File: src/rtl/ps2_key_tracker.sv
// Multi-key PS/2 set-2 scancode tracker: pops FIFO bytes, parses E0/F0 prefixes, tracks held keys.
// Optional macro PS2_TRK_REPEAT_EN makes typematic repeats visible on repeat_evt/last_code.
module ps2_key_tracker #(
    parameter int unsigned NSLOT = 4,
    parameter int unsigned CNT_W = 8
) (
    input  logic                 clk,
    input  logic                 clrn,
    input  logic [7:0]           ps2_data,
    input  logic                 ps2_ready,
    output logic                 nextdata_n,
    output logic                 press_evt,
    output logic                 release_evt,
    output logic                 repeat_evt,
    output logic [8:0]           last_code,
    output logic [9*NSLOT-1:0]   held_codes,
    output logic [NSLOT-1:0]     held_valid,
    output logic [CNT_W-1:0]     press_count,
    output logic                 drop_flag
);

    typedef enum logic [1:0] {StIdle, StExt, StBrk} state_t;

    state_t     state;
    logic       ext;
    logic [7:0] byte_q;
    logic       byte_vld;
    logic [8:0] slot [NSLOT];

    logic [8:0]       key;
    logic [NSLOT-1:0] hit;
    logic [NSLOT-1:0] free;
    logic             found;
    logic             is_prefix;
    logic             is_discard;
    logic             do_make;
    logic             do_rel;

    always_comb begin
        key        = {ext, byte_q};
        hit        = '0;
        free       = '0;
        found      = 1'b0;
        is_prefix  = (byte_q == 8'hE0) || (byte_q == 8'hF0);
        is_discard = (byte_q == 8'hE1) || (byte_q == 8'hAA) || (byte_q == 8'hFA) ||
                     (byte_q == 8'hEE) || (byte_q == 8'h00) || (byte_q == 8'hFF);
        for (int i = 0; i < int'(NSLOT); i++) begin
            hit[i] = held_valid[i] && (slot[i] == key);
            if (!held_valid[i] && !found) begin
                free[i] = 1'b1;
                found   = 1'b1;
            end
        end
        do_make = 1'b0;
        do_rel  = 1'b0;
        if (byte_vld) begin
            unique case (state)
                StIdle:  do_make = !is_prefix && !is_discard;
                StExt:   do_make = !is_prefix;
                StBrk:   do_rel  = !is_prefix;
                default: ;
            endcase
        end
    end

    always_comb begin
        held_codes = '0;
        for (int i = 0; i < int'(NSLOT); i++) begin
            held_codes[9*i +: 9] = slot[i];
        end
    end

    always_ff @(posedge clk or posedge clrn) begin
        if (clrn) begin
            state       <= StIdle;
            ext         <= 1'b0;
            byte_q      <= 8'h00;
            byte_vld    <= 1'b0;
            nextdata_n  <= 1'b1;
            press_evt   <= 1'b0;
            release_evt <= 1'b0;
`ifdef PS2_TRK_REPEAT_EN
            repeat_evt  <= 1'b0;
`endif
            last_code   <= '0;
            held_valid  <= '0;
            press_count <= '0;
            drop_flag   <= 1'b0;
            for (int i = 0; i < int'(NSLOT); i++) slot[i] <= '0;
        end else begin
            press_evt   <= 1'b0;
            release_evt <= 1'b0;
`ifdef PS2_TRK_REPEAT_EN
            repeat_evt  <= 1'b0;
`endif
            // nextdata_n low doubles as the gap cycle after each pop
            if (nextdata_n && ps2_ready) begin
                byte_q     <= ps2_data;
                byte_vld   <= 1'b1;
                nextdata_n <= 1'b0;
            end else begin
                byte_vld   <= 1'b0;
                nextdata_n <= 1'b1;
            end

            if (byte_vld) begin
                unique case (state)
                    StIdle: begin
                        if (byte_q == 8'hE0) begin
                            state <= StExt;
                            ext   <= 1'b1;
                        end else if (byte_q == 8'hF0) begin
                            state <= StBrk;
                        end
                    end
                    StExt: begin
                        if (byte_q == 8'hF0) begin
                            state <= StBrk;
                        end else if (byte_q != 8'hE0) begin
                            state <= StIdle;
                            ext   <= 1'b0;
                        end
                    end
                    StBrk: begin
                        state <= StIdle;
                        ext   <= 1'b0;
                    end
                    default: begin
                        state <= StIdle;
                        ext   <= 1'b0;
                    end
                endcase
            end

            if (do_make) begin
                if (|hit) begin
`ifdef PS2_TRK_REPEAT_EN
                    repeat_evt <= 1'b1;
                    last_code  <= key;
`endif
                end else if (found) begin
                    for (int i = 0; i < int'(NSLOT); i++) begin
                        if (free[i]) begin
                            slot[i]       <= key;
                            held_valid[i] <= 1'b1;
                        end
                    end
                    press_evt   <= 1'b1;
                    press_count <= press_count + 1'b1;
                    last_code   <= key;
                end else begin
                    drop_flag <= 1'b1;
                end
            end

            if (do_rel && (|hit)) begin
                for (int i = 0; i < int'(NSLOT); i++) begin
                    if (hit[i]) begin
                        slot[i]       <= '0;
                        held_valid[i] <= 1'b0;
                    end
                end
                release_evt <= 1'b1;
                last_code   <= key;
            end
        end
    end

`ifndef PS2_TRK_REPEAT_EN
    assign repeat_evt = 1'b0;
`endif

endmodule

File: config.mk
export PLATFORM = asap7
export DESIGN_NAME = ps2_key_tracker
export DESIGN_NICKNAME = d
export VERILOG_FILES = /design/src/rtl/ps2_key_tracker.sv
export SDC_FILE = /design/constraint.sdc
export NUM_CORES = 1
export LEC_CHECK = 0
export BUFFER_PORTS_ARGS = -buffer_cell BUFx2_ASAP7_75t_R
export CORE_ASPECT_RATIO = 1.25
export CORE_MARGIN = 3
export CORE_UTILIZATION = 50
export CORNER = TC
export DETAILED_ROUTE_END_ITERATION = 16
export PLACE_DENSITY = 0.73
export SETUP_SLACK_MARGIN = 10.0
export SLEW_MARGIN = 10
export SYNTH_ARGS = -nofsm -noshare
export SYNTH_HDL_FRONTEND = slang
export SYNTH_SLANG_ARGS = --single-unit
File: constraint.sdc
# times in ps, capacitances in fF
create_clock -name clk -period 850 [get_ports clk]
set_input_delay 42.5 -clock clk [delete_from_list [all_inputs] [get_ports clk]]
set_output_delay 42.5 -clock clk [all_outputs]
set_load 1 [all_outputs]
; After elaboration in Yosys (flattened, before gate mapping)
; Cells that the tools add are included.
[op_classes]
addsub = 1
eq_ne = 20
muxes = 53
n_bitwise = 2
reduce_logical = 33
[ops]
columns = op, count
row1 = $mux 36, 4
row2 = $mux 9, 12
row3 = $eq 8x8->1 const B, 7
row4 = $eq 9x9->1, 4
row5 = $mux 1, 26
row6 = $mux 4, 4
row7 = $reduce_and 3->1, 4
row8 = $logic_and 1x1->1, 10
row9 = $add 8x1->8 const B, 1
row10 = $logic_not 8->1, 1
row11 = $mux 2, 4
row12 = $ne 8x8->1 const B, 1
row13 = $logic_not 1->1, 7
row14 = $logic_or 1x1->1, 6
row15 = $ne 2x2->1 const B, 3
row16 = $ne 3x3->1 const B, 2
row17 = $pmux 1 s2, 2
row18 = $pmux 2 s2, 1
row19 = $reduce_and 4->1, 1
row20 = $reduce_bool 2->1, 2
row21 = $reduce_or 4->1, 1
row22 = $eq 2x1->1 const B, 1
row23 = $eq 2x2->1 const B, 1
row24 = $logic_not 2->1, 1
row25 = other kinds (2), 3
[totals]
regBits = 73
inputBits = 11
output_inout_bits = 62
wordCells = 124

; Depth between registers and ports, before layout
[logic_depth]
ltp_word = 15
depth_mapped = 10
mapped_depth_nobuf = 7

; Worst setup path after synthesis
; No wires, ideal clock.
[synth_timing]
path_type = reg2reg
from = reg byte_q[4]
to = reg last_code[0]
setup_time_ps = 19.0
arrival_time_ps = 342.0
t_required_ps = 831.0
slack_ps = 489.1
stages_incl_launch_ff = 10
path_buffers = 2
period_less_slack_ps = 360.9
path_cell_list = DFFASRHQNx1 > BUFx6f > XOR2x1 > OR4x1 > OR4x1 > AND2x4 > AND4x1 > BUFx3 > AOI21x1 > OA21x2
[synth_via]
elab_chain_cells = 12
word_cells_on_any_way = 36
[synth_rtl]
columns = item, line_no
row1 = from (decl), 26  ; logic [7:0] byte_q;
row2 = from (signal assigned), 98  ; byte_q <= ps2_data;
row3 = $eq 8x8->1, 45  ; is_discard = (byte_q == 8'hE1) || (byte_q == 8'hAA) || (byte_q == 8'hFA) ||
row4 = $logic_or 1x1->1 (3 in series), 45
row5 = $logic_or 1x1->1 (2 in series), 46  ; (byte_q == 8'hEE) || (byte_q == 8'h00) || (byte_q == 8'hFF);
row6 = $logic_not 1->1, 58  ; StIdle: do_make = !is_prefix && !is_discard;
row7 = $logic_and 1x1->1, 58
row8 = $pmux 1 s2, 57  ; unique case (state)
row9 = $mux 1, 56  ; if (byte_vld) begin
row10 = $reduce_bool 2->1 (no source line), --
row11 = $reduce_and 3->1 (no source line), --
row12 = to (signal assigned), 150  ; last_code <= key;
row13 = to (signal assigned), 164  ; last_code <= key;
row14 = to (decl), 15  ; output logic [8:0] last_code,
; Parallel ways exist; a longest one is shown, timed or not.
; A chain may end at the register's enable or synchronous reset.

; Worst setup path in the final report
[layout_timing]
from = reg byte_q[6]
to = reg last_code[0]
; The elaborated chain is that of the path after synthesis.

==> flow_metrics.env <==
export IMPL_slew_viol_final=0
export IMPL_synth_cells=409
export IMPL_timing_reg2reg_setup_slack_ps=380
export IMPL_post_route_cells_drive_above_1_share_pct=35.6
export IMPL_fillerInstances=657
export IMPL_final_setup_tns_ps=0
export IMPL_multi_input_area_sq_um=28.1
export IMPL_clk_latency_ps=64
export IMPL_finalSetupViolations=0
export IMPL_rsz0062_at_grt="no"
export IMPL_stdcell_area_sq_um=72.9
export IMPL_layoutNonFillerInstCount=641
export IMPL_place_port_buffers=71
export IMPL_area_growth_synth_to_final_pct=17.0
export IMPL_finalHoldViolations=0
export IMPL_critical_path_depth=7
export IMPL_mostFrequentLayoutCell="BUFx2_ASAP7_75t_R"
export IMPL_cell_internal_pwr_uw=270
export IMPL_post_route_drc_count=0
export IMPL_fp_row_count=45
export IMPL_die_area_sq_um=295
export IMPL_netSwitchingFraction_pct=33.7
export IMPL_clock_tree_htree_level_count=3
export IMPL_worstMarginPinSlew_ps=167
export IMPL_cts_tree="built"
export IMPL_core_area_sq_um=121
export IMPL_first_pass_grt_wire_length_mm=2.12
export IMPL_grt_start_max_net_pins=45
export IMPL_max_clock_path_buffers=2
export IMPL_cts_resized_gates=0
export IMPL_syn_mean_instance_area_sq_um=0.152
export IMPL_shortest_period_the_worst_path_allows_ps=470
export IMPL_skew_final_ps=4.63
export IMPL_routed_wl_mm=1.40
export IMPL_power_share_combinational_pct=40.4
export IMPL_count_of_different_cell_masters_after_synthesis=35
export IMPL_setup_worst_path_end_class="register"
export IMPL_gr_m4_demand_resource_pct=2.42
export IMPL_p_sw_uw=137
export IMPL_cts_inserted_buffers=9
export IMPL_use_m2_pct=11.5
export IMPL_worst_path_max_stage_delay_ps=112
export IMPL_cell_family_with_most_cp_delay="simple AND/OR/NAND/NOR gates"
export IMPL_die_height_um=18.5
export IMPL_netlist_area_sq_um=62.3
export IMPL_synth_yosys_seq_area_share_pct=44.4
export IMPL_achievable_frequency_mhz=2130
export IMPL_power_per_cell_area_mw_per_mm2=5590
export IMPL_first_pass_iters=4
export IMPL_detailroute_via_count=4249
export IMPL_worst_path_max_delay_cell="DFFASRHQNx1_ASAP7_75t_R"
export IMPL_globalplace_congestion=0.549
export IMPL_number_of_warning_messages_in_the_yosys_log=1
export IMPL_cts_setup_buffers=0
export IMPL_place_ws_ps=391
export IMPL_drtIter0Drc=131
export IMPL_post_route_worst_setup_slack_ps=380
export IMPL_globalRoute_busiestLayer="M2"
export IMPL_grt_pass1_vias=3911
export IMPL_fin_crit_sh_pct=55.3
export IMPL_timing_slew_headroom_pct=47.9
export IMPL_global_route_usage_total_pct=5.55
export IMPL_path_cells="NOR3x1 -> AND5x1 -> OR3x1 -> OAI21x1 -> AND4x1 -> AOI21x1 -> OA21x2"
export IMPL_numnets_final=557
export IMPL_p_seq_share_pct=43.5
export IMPL_place_hpwl_mm=1.07
export IMPL_post_drt_wl_per_cell_um=2.18
export IMPL_vias_per_cell=6.63
export IMPL_p_clk_share_pct=16.1
export IMPL_critPathLaunchType="register"
export IMPL_path_max_fanout=20
export IMPL_maxCapViolations=0
export IMPL_postSynthRegisterBits=73
export IMPL_cts_root_buf="BUFx4_ASAP7_75t_R"
export IMPL_power_leakage_nw=46.8
export IMPL_final_antenna_net_count=0
export IMPL_post_cts_hold_buffer_count=6
export IMPL_antenna_cell_count=0
export IMPL_finalPower_uw=408
export IMPL_grt_overflow=0
export IMPL_ios=73
export IMPL_clock_transition_at_path_regs_ps=23
export IMPL_most_frequent_cells_in_the_layout="BUFx2_ASAP7_75t_R (82), INVx1_ASAP7_75t_R (79), DFFASRHQNx1_ASAP7_75t_R (73), TIEHIx1_ASAP7_75t_R (73), AND3x1_ASAP7_75t_R (31)"
export IMPL_timing_critical_path_arrival_ps=528
export IMPL_timing_critical_path_required_ps=908
export IMPL_reg2regPathDepth=7
export IMPL_final_seq_area_sq_um=27.7
export IMPL_initial_utilization_pct=51.6
export IMPL_crit_type="reg2reg"
export IMPL_holdCritPathClass="in2async"
export IMPL_fp_dieW_um=16.0
export IMPL_critical_path_buf_inv_count=0
export IMPL_clock_sinks=73
export IMPL_post_place_cell_area_sq_um=70.7
export IMPL_placed_cells_incl_taps=617
export IMPL_status="finished, final reports clean"
export IMPL_grt_util_m3_pct=11.1
export IMPL_vdd_ir_drop_worst_mv=1.82
layout make-up:
class                           count  share of cell area (%)
Inverter                           84                    5.14
Clock buffer                       14                    2.04
Tie cell                           74                    4.44
Timing Repair Buffer               80                    8.02
Clock inverter                      2                   0.200
Tap cell                           90                    3.60
Sequential cell                    73                    38.0
Multi-Input combinational cell    224                    38.6
layer usage:
layer / part of all wire [%] / vias up / wire [um]
M7: 0 / - / 0
M6: 0 / 0 / 0
M5: 4.4 / 0 / 61
M4: 11 / 49 / 151
M3: 49 / 261 / 685
M2: 36 / 2377 / 496
M1: - / 1562 / -
path summary, 6_finish.rpt:
path                                 from             end
hold / removal                       clrn   held_valid[2]
hold reg to reg            press_count[0]  press_count[0]
setup / recovery                byte_q[6]    last_code[0]
min in group clk                ps2_ready      nextdata_n
setup reg to reg                byte_q[6]    last_code[0]
max in group asynchronous            clrn      nextdata_n
cell families after synthesis:
kind of cell / count (synthesis) / synth area share (%)
other: 2 / 0.140
flip-flops: 73 / 44.4
buffers and inverters: 110 / 10.3
AND/OR/NAND/NOR: 90 / 14.3
XOR/XNOR: 39 / 10.1
AO/OA/AOI/OAI: 95 / 20.8
flip-flops by register name, indices dropped and copies added (netlist names):
name	flops
held_codes	36
last_code	9
byte_q	8
press_count	8
held_valid	4
state	2
byte_vld	1
drop_flag	1
ext	1
nextdata_n	1
press_evt	1
release_evt	1
power groups by stage:
| stage | Combinational [mW] | Sequential [mW] | Clock (mW) |
|---|---|---|---|
| 2_1_floorplan | 0.127 | 0.170 | 0 |
| 3_3_place_gp | 0.166 | 0.180 | 0 |
| 3_5_place_dp | 0.168 | 0.180 | 0 |
| 4_1_cts | 0.169 | 0.177 | 0.0661 |
| 5_1_grt | 0.176 | 0.180 | 0.0693 |
| 6_report | 0.165 | 0.177 | 0.0656 |
per-stage QoR:
stage	util (%)	hold slack [ps]
6_report	60.4	3.09
5_1_grt	60.4	4.00
4_1_cts	60.2	0.277
3_5_place_dp	58.5	62.4
3_3_place_gp	58.5	62.0
2_1_floorplan	-	53.2
synthesized netlist by cell type (all sizes together):
cell / n / share of area, %
AOI22: 3 / 0.70
AO211: 9 / 3.4
OA211: 13 / 2.4
AO21: 15 / 2.1
AND5: 9 / 2.0
OR3: 3 / 0.42
OR4: 8 / 1.3
NOR2: 6 / 0.84
INV: 84 / 6.0
XNOR2: 21 / 5.4
AND3: 31 / 4.4
TIEHI: 1 / 0.070
TIELO: 1 / 0.070
AND2: 5 / 0.80
NOR3: 1 / 0.26
OR2: 1 / 0.14
OA21: 24 / 3.9
OAI21: 1 / 0.19
AOI21: 4 / 0.75
AND4: 10 / 1.6
DFFASRHQN: 73 / 44
BUF: 26 / 4.3
AOI211: 24 / 6.7
NAND2: 16 / 2.5
OA222: 2 / 0.56
XOR2: 18 / 4.7
(Power assumes the default switching activity.)
